$ cat src/rtl/conv_scheduler_if.sv
// Operand/result handshake bundle between requesters, consumer and the scheduler.
interface conv_scheduler_if #(
   parameter int WIDTH = 6,
   parameter int RES_W = 4
);
   logic             req0_valid;
   logic             req1_valid;
   logic [WIDTH-1:0] req0_a;
   logic [WIDTH-1:0] req0_b;
   logic [WIDTH-1:0] req1_a;
   logic [WIDTH-1:0] req1_b;
   logic             req0_ready;
   logic             req1_ready;
   logic             res_valid;
   logic [RES_W-1:0] res_data;
   logic             res_id;
   logic             res_ready;
   logic             busy;

   modport slave (
      input  req0_valid, req1_valid, req0_a, req0_b, req1_a, req1_b, res_ready,
      output req0_ready, req1_ready, res_valid, res_data, res_id, busy
   );

   modport master (
      output req0_valid, req1_valid, req0_a, req0_b, req1_a, req1_b, res_ready,
      input  req0_ready, req1_ready, res_valid, res_data, res_id, busy
   );
endinterface

$ cat src/rtl/conv_scheduler.sv
// Two-requester bit-serial popcount(a & b) engine with alternating-priority grant.
//
// state | meaning
// IDLE  | waiting for a request; grant and ready are combinational
// RUN   | shifting one operand bit pair into the accumulator per edge
// DONE  | result presented, held until the consumer takes it
module conv_scheduler #(
   parameter int WIDTH = 6,
   parameter int RES_W = 4
) (
   input  logic              clock,
   input  logic              reset,
   conv_scheduler_if.slave   bus
);
   localparam int CNT_W = (WIDTH > 1) ? $clog2(WIDTH) : 1;

   typedef enum logic [1:0] {IDLE, RUN, DONE} state_t;

   state_t             state_q, state_d;
   logic [WIDTH-1:0]   sa_q, sb_q;
   logic [RES_W-1:0]   acc_q, acc_d;
   logic [CNT_W-1:0]   cnt_q;
   logic [RES_W-1:0]   res_q;
   logic               res_id_q;
   logic               id_q;
   logic               last_q;
   logic               gnt_vld, gnt_id;
   logic               accept, last_bit;
   logic               ready0, ready1, res_valid, busy;

   always_comb begin
      gnt_vld = bus.req0_valid | bus.req1_valid;
      // under contention the requester not served last wins
      gnt_id  = (bus.req0_valid & bus.req1_valid) ? ~last_q : bus.req1_valid;
   end

   assign last_bit = (cnt_q == CNT_W'(WIDTH-1));
   assign acc_d    = acc_q + {{(RES_W-1){1'b0}}, (sa_q[0] & sb_q[0])};

   always_ff @(posedge clock or negedge reset) begin
      if (!reset) state_q <= IDLE;
      else        state_q <= state_d;
   end

   always_comb begin
      state_d   = state_q;
      ready0    = 1'b0;
      ready1    = 1'b0;
      accept    = 1'b0;
      res_valid = 1'b0;
      busy      = 1'b1;
      case (state_q)
         IDLE: begin
            busy   = 1'b0;
            // gated by reset so no ready is shown while the block is held
            ready0 = reset & gnt_vld & ~gnt_id;
            ready1 = reset & gnt_vld & gnt_id;
            accept = gnt_vld;
            if (accept) state_d = RUN;
         end
         RUN: begin
            if (last_bit) state_d = DONE;
         end
         DONE: begin
            res_valid = 1'b1;
            if (bus.res_ready) state_d = IDLE;
         end
         default: state_d = IDLE;
      endcase
   end

   always_ff @(posedge clock or negedge reset) begin
      if (!reset) begin
         sa_q     <= '0;
         sb_q     <= '0;
         acc_q    <= '0;
         cnt_q    <= '0;
         res_q    <= '0;
         res_id_q <= 1'b0;
         id_q     <= 1'b0;
         last_q   <= 1'b1;
      end else begin
         case (state_q)
            IDLE: begin
               if (accept) begin
                  sa_q   <= gnt_id ? bus.req1_a : bus.req0_a;
                  sb_q   <= gnt_id ? bus.req1_b : bus.req0_b;
                  acc_q  <= '0;
                  cnt_q  <= '0;
                  id_q   <= gnt_id;
                  last_q <= gnt_id;
               end
            end
            RUN: begin
               acc_q <= acc_d;
               sa_q  <= sa_q >> 1;
               sb_q  <= sb_q >> 1;
               cnt_q <= cnt_q + CNT_W'(1);
               // separate result register keeps res_data stable across the next run
               if (last_bit) begin
                  res_q    <= acc_d;
                  res_id_q <= id_q;
               end
            end
            default: ;
         endcase
      end
   end

   assign bus.req0_ready = ready0;
   assign bus.req1_ready = ready1;
   assign bus.res_valid  = res_valid;
   assign bus.res_data   = res_q;
   assign bus.res_id     = res_id_q;
   assign bus.busy       = busy;
endmodule

$ cat src/flat_wrapper.sv
// flat-port wrapper written by rule: the top's interface ports become plain ports
module conv_scheduler_flat 
#(
   parameter int WIDTH = 6,
   parameter int RES_W = 4
)
  (clock, reset, bus_req0_valid, bus_req1_valid, bus_req0_a, bus_req0_b, bus_req1_a, bus_req1_b, bus_res_ready, bus_req0_ready, bus_req1_ready, bus_res_valid, bus_res_data, bus_res_id, bus_busy);
  conv_scheduler_if #(.WIDTH(WIDTH), .RES_W(RES_W)) bus_i ();
  input  logic clock;
  input  logic reset;
  input wire logic [$bits(bus_i.req0_valid)-1:0] bus_req0_valid;
  input wire logic [$bits(bus_i.req1_valid)-1:0] bus_req1_valid;
  input wire logic [$bits(bus_i.req0_a)-1:0] bus_req0_a;
  input wire logic [$bits(bus_i.req0_b)-1:0] bus_req0_b;
  input wire logic [$bits(bus_i.req1_a)-1:0] bus_req1_a;
  input wire logic [$bits(bus_i.req1_b)-1:0] bus_req1_b;
  input wire logic [$bits(bus_i.res_ready)-1:0] bus_res_ready;
  output wire logic [$bits(bus_i.req0_ready)-1:0] bus_req0_ready;
  output wire logic [$bits(bus_i.req1_ready)-1:0] bus_req1_ready;
  output wire logic [$bits(bus_i.res_valid)-1:0] bus_res_valid;
  output wire logic [$bits(bus_i.res_data)-1:0] bus_res_data;
  output wire logic [$bits(bus_i.res_id)-1:0] bus_res_id;
  output wire logic [$bits(bus_i.busy)-1:0] bus_busy;
  assign bus_i.req0_valid = bus_req0_valid;
  assign bus_i.req1_valid = bus_req1_valid;
  assign bus_i.req0_a = bus_req0_a;
  assign bus_i.req0_b = bus_req0_b;
  assign bus_i.req1_a = bus_req1_a;
  assign bus_i.req1_b = bus_req1_b;
  assign bus_i.res_ready = bus_res_ready;
  assign bus_req0_ready = bus_i.req0_ready;
  assign bus_req1_ready = bus_i.req1_ready;
  assign bus_res_valid = bus_i.res_valid;
  assign bus_res_data = bus_i.res_data;
  assign bus_res_id = bus_i.res_id;
  assign bus_busy = bus_i.busy;
  conv_scheduler #(.WIDTH(WIDTH), .RES_W(RES_W)) u_core (.clock(clock), .reset(reset), .bus(bus_i));
endmodule
$ cat config.mk
export PLATFORM = asap7
export DESIGN_NAME = conv_scheduler_flat
export DESIGN_NICKNAME = d
export VERILOG_FILES = /design/src/rtl/conv_scheduler_if.sv /design/src/rtl/conv_scheduler.sv /design/src/flat_wrapper.sv
export SDC_FILE = /design/constraint.sdc
export NUM_CORES = 1
export LEC_CHECK = 0
export BUFFER_PORTS_ARGS = -buffer_cell BUFx2_ASAP7_75t_R
export CAP_MARGIN = 20
export CORE_ASPECT_RATIO = 0.75
export CORE_MARGIN = 1.2
export CORE_UTILIZATION = 55
export CORNER = TC
export CTS_CLUSTER_SIZE = 8
export DETAILED_ROUTE_END_ITERATION = 8
export PLACE_DENSITY_LB_ADDON = 0.08
export SLEW_MARGIN = 20
export SYNTH_ARGS = -nofsm -noshare
export SYNTH_HDL_FRONTEND = slang
export SYNTH_SLANG_ARGS = --single-unit
$ cat constraint.sdc
# times in ps, capacitances in fF
create_clock -name clock -period 250 [get_ports clock]
set_input_delay 25 -clock clock [delete_from_list [all_inputs] [get_ports clock]]
set_output_delay 25 -clock clock [all_outputs]
set_load 0.5 [all_outputs]
==> results of run 1 <==
==> routing by layer <==
layer  up-vias  part of all wire
M1         719                 -
M5           0             0.061
M2        1075              0.34
M7           -                 0
M3         164              0.47
M6           0                 0
M4          35              0.12
==> cell usage after synthesis, drive strengths merged (2+ instances only) <==
library cell	number	share of area
XNOR2	2	0.014
OA21	5	0.022
AOI21	5	0.025
OR3	4	0.015
AOI211	6	0.044
AO21	27	0.10
BUF	10	0.041
NAND2	5	0.023
OAI22	12	0.074
AND3	3	0.011
AO22	2	0.011
AND2	2	0.0074
OA211	12	0.059
DFFASRHQN	28	0.45
INV	16	0.032
NOR2	5	0.018
OAI21	6	0.030
==> power breakdown <==
part           switching, uW  leakage (uW)  total [uW]  internal (uW)
Clock                   40.9      0.000281        55.2           14.3
Combinational            221        0.0159         429            207
Sequential              45.9       0.00463         251            206
Total                    308        0.0208         735            427
==> cells by family after synthesis <==
kind of cell	after synthesis	synth area share
AOI/OAI and AO/OA	76	0.369
xor gates and xnor gates	2	0.0135
buffers and inverters	26	0.0727
DFF	28	0.448
other	1	0.00185
and+or+nand+nor	23	0.0948
==> per-stage QoR <==
stage                     hold slack [ps]   util
after detailed placement             24.4  0.717
after floorplan                     -1.67      -
final                                1.05  0.764
after global placement               24.6  0.717
after global routing               -0.451  0.764
after CTS                           0.362  0.752
==> sequential cells by signal, summed over array words and instances (netlist names) <==
name / cells
u_core.cnt_q: 3
u_core.state_q: 2
u_core.sb_q: 6
u_core.id_q: 1
u_core.bus.res_data: 4
u_core.bus.res_id: 1
u_core.acc_q: 4
u_core.sa_q: 6
u_core.last_q: 1
==> critical path, stage by stage (launching register included) <==
cell and delay [ps]:
DFFASRHQNx1 81, BUFx3 31, NAND2x2 21, NOR2x2 14, AND3x1 20, BUFx3 17
==> layout make-up <==
class	count	area, um^2
clock inverter	1	0.0729
clock buffer	3	0.219
tie	28	1.22
fill	191	9.58
multi-input combinational	101	11.4
inverter	16	0.758
tap	40	1.17
sequential	28	10.6
timing repair buffer	71	5.54
==> final timing paths <==
path	start	slack [ps]	cells past startpoint	end
min reg2reg	u_core.id_q	56	1	u_core.id_q
max reg2reg	u_core.state_q[1]	10	5	u_core.acc_q[0]
min	bus_req0_b[1]	1	3	u_core.sb_q[1]
min in group asynchronous	reset	7	4	u_core.last_q
max in group asynchronous	reset	193	4	u_core.acc_q[3]
max	u_core.state_q[1]	-13	5	bus_req0_ready
==> repair_timing <==
action,4_1_cts,5_1_grt
hold buffers,10,3
endpoints found under the hold margin,24,3
pin swaps,2,1
gates resized for setup,4,0
setup buffers,3,3
gates cloned,0,0
setup endpoints to repair,2,2
==> summary.md, run 1 <==
| Metric | Value |
|---|---|
| Status | finished, violations left |
| Failing checks | negative setup slack |
| Share of layout cells above drive strength 1 | 0.411 |
| Final ANT Viol Nets | 0 |
| Clock-pin slew on the worst setup and hold paths | between 40 and 50 ps |
| Largest net degree at the start of global routing | 28 |
| Vias | 1,993 |
| Routed wire length on M4 | ~67 um |
| Vias in the first global route | between 1,500 and 2,000 |
| CTS Buffer Depth | 2 |
| Htree depth | 1 |
| CTS buffer count | 3 |
| Leakage | around 0.021 uW |
| Crit path kind | reg -> out |
| Core ar. | 40.5 um^2 |
| Post-Syn Area | approximately 24 um^2 |
| VDD IR max | ~8.4 mV |
| Placed cells | about 270 |
| Global-route track usage on M3 | 0.155 |
| DRC viols | 0 |
| Slew headroom | 0.687 |
| Final setup vio count | 2 |
| CTS tree | done |
| M3 wire len | 256 um |
| Post-DP HPWL | between 300 and 400 um |
| Count of different cell masters after synthesis | 28 |
| Critical Path Source Type | flip-flop |
| Ys flop type | DFFASRHQNx1 |
| Post-route cell area | 31.0 um^2 |
| Non-Filler Instances | 288 |
| Worst-margin pin slew | around 100 ps |
| Max-cap violations | 0 |
| Power density over the cells | ~24,000 mW/mm^2 |
| Most frequent cells in the layout | BUFx2 (51), DFFASRHQNx1 (28), TIEHIx1 (28) |
| Nets@finish | about 280 |
| Crit. End Element | output port |
| Wire length per cell | 1.88 um |
| Fmax | roughly 3800 MHz |
| Die area | roughly 81 um^2 |
| Min-delay worst type | in -> reg |
| Ys Warns | 1 |
| Critical Path AT | between 200 and 250 ps |
| P&R area growth vs syn | 30.7% |
| CTS Sinks | 28 |
| Via density | between 6 and 7 |
| Most common cell after layout, fill and taps aside | BUFx2 |
| IO Pins | 38 |
| Slew Limit Fails | 0 |
| Post-synthesis async set-or-reset flop share | 1.00 |
| Die Ht | between 8 and 9 um |
| Drt pass-1 iters | 4 |
| Crit path time final | approximately 260 ps |
| Die X | 9.98 um |
| M2 wire length | roughly 180 um |
| Antenna Cells | 0 |
| M2 GRT Util | 0.191 |
| # rows | 20 |
| RSZ-0062 raised after global routing | yes |
| Root buf cell | BUFx2 |
| Iter 0 DRT Violations | 64 |
| Routed WL | 540 um |
| Placement Setup Slack | between 20 and 25 ps |
| Avg Cell Area, Syn | between 0.15 and 0.2 um^2 |
| GPL Wtd Cong | approximately 0.57 |
| Initial Util | 0.584 |
| Clock skew | ~6.6 ps |
| Post-synthesis register bit count | 28 |
| Critical Path RT | about 230 ps |
| All-Layer GR Usage | 0.0820 |
| M4 GRT Util | 0.0263 |
| Fin Setup TNS | -15.7 ps |
| Mapped Cells | ~160 |
| Placed Area | roughly 29 um^2 |
| Setup ws final | -13.0 ps |
| Most Crowded Layer GR | M2 |
| First-pass GRT wire length | roughly 860 um |
| PortBufs | 37 |
| Grt ovf | 0 |
| Crit share post-route | 1.05 |
| Crit-path max FO | 5 |
| Hold violation count in the final report | 0 |
| Clock insertion delay at the later pin of the skew report | about 54 ps |
| Register area share after synthesis | 0.448 |
| Power after layout | about 740 uW |
Power figures use the tool's default switching activity.
==> run 2, diff against run 1 <==
--- a/config.mk
+++ b/config.mk
@@ -13,7 +13,9 @@
 export CORNER = TC
 export CTS_CLUSTER_SIZE = 8
 export DETAILED_ROUTE_END_ITERATION = 8
+export HOLD_SLACK_MARGIN = 6.0
 export PLACE_DENSITY_LB_ADDON = 0.08
+export SETUP_SLACK_MARGIN = 2.0
 export SLEW_MARGIN = 20
 export SYNTH_ARGS = -nofsm -noshare
 export SYNTH_HDL_FRONTEND = slang
==> run 2 against run 1 <==
  * The run still ends with negative setup slack unresolved
  * Count of clock-buffer cells in the layout unchanged
  * Global-route usage is 0.079 points higher
  * Routed wire length rose by 0.74%
  * Sequential power hardly changed
  * Via count increased by 0.40%
  * Die area stayed put
  * Setup slack improved by 1.0 ps
  * Critical path depth is the same
  * Clock skew increased by 1.0 ps
  * Critical path type unchanged
==> summary.md, run 2 (same netlist as run 1, synthesis figures left out) <==
| Metric | Value |
|---|---|
| Status | finished, violations left |
| Failing checks | negative setup slack |
| Critical Path AT | 237 ps (about the same) |
| Crit path time final | 262 ps (-1.03 ps) |
| Leakage | 0.0210 uW (+1.3%) |
| Final ANT Viol Nets | 0 (unchanged) |
| Slew headroom | 0.687 (about the same) |
| IO Pins | 38 (unchanged) |
| Hold violation count in the final report | 0 (unchanged) |
| Htree depth | 1 (unchanged) |
| RR Startpoint | u_core.state_q[1] |
| Power after layout | 738 uW (+0.35%) |
| Reg2reg path depth | 5 (unchanged) |
| Hold Crit Endpoint | u_core.sa_q[1] |
| Most common cell after layout, fill and taps aside | BUFx2 |
| Critical Path Source Type | flip-flop |
| CTS Sinks | 28 (unchanged) |
| Worst hold start | bus_req0_a[1] |
| Slew Limit Fails | 0 (unchanged) |
| VDD IR max | 8.41 mV (-0.45%) |
| Setup ws final | -12.0 ps (+1.03 ps) |
| Initial Util | 0.584 (unchanged) |
| CTS Buffer Depth | 2 (unchanged) |
| Placement Setup Slack | 24.5 ps (unchanged) |
| Largest net degree at the start of global routing | 28 (unchanged) |
| RSZ-0062 raised after global routing | yes |
| Worst R2R End | u_core.acc_q[0] |
| P&R area growth vs syn | 32.0% |
| Final setup vio count | 2 (unchanged) |
| Routed WL | 544 um (+0.74%) |
| Crit-path max FO | 5 (unchanged) |
| Share of layout cells above drive strength 1 | 0.421 (+0.00934) |
| Grt ovf | 0 (unchanged) |
| Clock-pin slew on the worst setup and hold paths | 51 ps (+2 ps) |
| Most frequent cells in the layout | BUFx2 (55), DFFASRHQNx1 (28), TIEHIx1 (28) |
| Root buf cell | BUFx2 |
| CTS buffer count | 3 (unchanged) |
| Core ar. | 40.5 um^2 (unchanged) |
| Min-delay worst type | in -> reg |
| Clock insertion delay at the later pin of the skew report | 55 ps (about the same) |
| Clock skew | 7.64 ps (+1.03 ps) |
| Critical Path RT | 225 ps (about the same) |
| Wire length per cell | 1.86 um (-0.64%) |
| All-Layer GR Usage | 0.0828 (+0.000794) |
| CTS tree | done |
| DRC viols | 0 (unchanged) |
| Fmax | 3820 MHz (+0.39%) |
| Die Ht | 8.08 um (unchanged) |
| Flop-to-flop setup slack | 12 ps (+2 ps) |
| Leading registers by flop count | u_core.sa_q: 6 flops, u_core.sb_q: 6 flops |
| Drt pass-1 iters | 4 (unchanged) |
| Vias | 2,001 (+0.40%) |
| Post-DP HPWL | 398 um (unchanged) |
| Antenna Cells | 0 (unchanged) |
| Worst-margin pin slew | 100 ps (-0.0145 ps) |
| Crit. End Element | output port |
| Crit path kind | reg -> out |
| Power density over the cells | 23,600 mW/mm^2 (-0.59%) |
| Placed Area | 29.1 um^2 (unchanged) |
| GPL Wtd Cong | 0.568 (unchanged) |
| Die X | 9.98 um (unchanged) |
| Worst hold slack | 5.84 ps (+4.79 ps) |
| Vias in the first global route | 1,811 (+2.1%) |
| Iter 0 DRT Violations | 60 (-6.3%) |
| # rows | 20 (unchanged) |
| PortBufs | 37 (unchanged) |
| Post-route cell area | 31.2 um^2 (+0.94%) |
| Nets@finish | 282 (+1.4%) |
| First-pass GRT wire length | 861 um (+0.70%) |
| Worst Hold Depth | 4 (+1) |
| Crit share post-route | 1.05 (-0.00410) |
| Max-cap violations | 0 (unchanged) |
| Die area | 80.6 um^2 (unchanged) |
| Via density | 6.85 (-0.97%) |
==> run 2: cell count changes in the layout (fill, tap and decap cells not counted), sizes merged <==
cell  before  now
BUF       74   78
==> run 2: cell type report <==
cell class / instances / area [um^2]
clock buffers: 3 / 0.219
clock inverters: 1 / 0.0729
fillers: 190 / 9.29
inverters: 16 / 0.758
multi-input cells: 101 / 11.4
flip-flops and latches: 28 / 10.6
well taps: 40 / 1.17
tie cells: 28 / 1.22
repair buffers: 75 / 5.83
==> run 2: per-stage QoR <==
step                      TNS [ps]  cells   util
after floorplan                  0    183      -
after CTS                    -9.71    289  0.764
after global routing         -28.7    292  0.771
after detailed placement         0    265  0.717
after global placement           0    265  0.717
final                        -13.5    292  0.771
==> run 2: worst max path at each step <==
stage	from	depth (start not counted)	to	slack (ps)
floorplan	u_core.state_q[1]	6	u_core.bus.res_id	30
global placement	u_core.state_q[0]	4	u_core.sa_q[4]	27
detailed placement	u_core.state_q[0]	4	u_core.sa_q[4]	25
CTS	u_core.state_q[1]	5	bus_req0_ready	-10
global route	u_core.state_q[1]	5	bus_req0_ready	-20
finish	u_core.state_q[1]	5	bus_req0_ready	-12
==> run 2: critical path, cell delays in order (launching register included) <==
cell and delay, ps:
DFFASRHQNx1 81, BUFx3 30, NAND2x2 21, NOR2x2 14, AND3x1 20, BUFx3 17
==> run 2: repair_timing <==
action / CTS / global route
hold endpoints to repair: 41 / 0
hold buffers: 17 / 0
setup endpoints to repair: 2 / 2
setup buffers: 3 / 3
pin swaps: 2 / 1
gates resized for setup: 4 / 0
==> run 2: routing by layer <==
metal | routed length (um) | vias to the layer above | part of all wire | GRT usage
M2 | 173 | 1053 | 0.32 | 0.188
M7 | 0 | - | 0 | 0
M4 | 74 | 41 | 0.14 | 0.0263
M3 | 262 | 180 | 0.48 | 0.161
M5 | 34 | 0 | 0.063 | 0.0296
M1 | - | 727 | - | -
M6 | 0 | 0 | 0 | 0
==> run 2: power breakdown <==
part           internal [uW]  switching [uW]  leakage [uW]
logic                    208             223        0.0161
registers                206            46.1       0.00463
clock network           14.3            40.8      0.000281
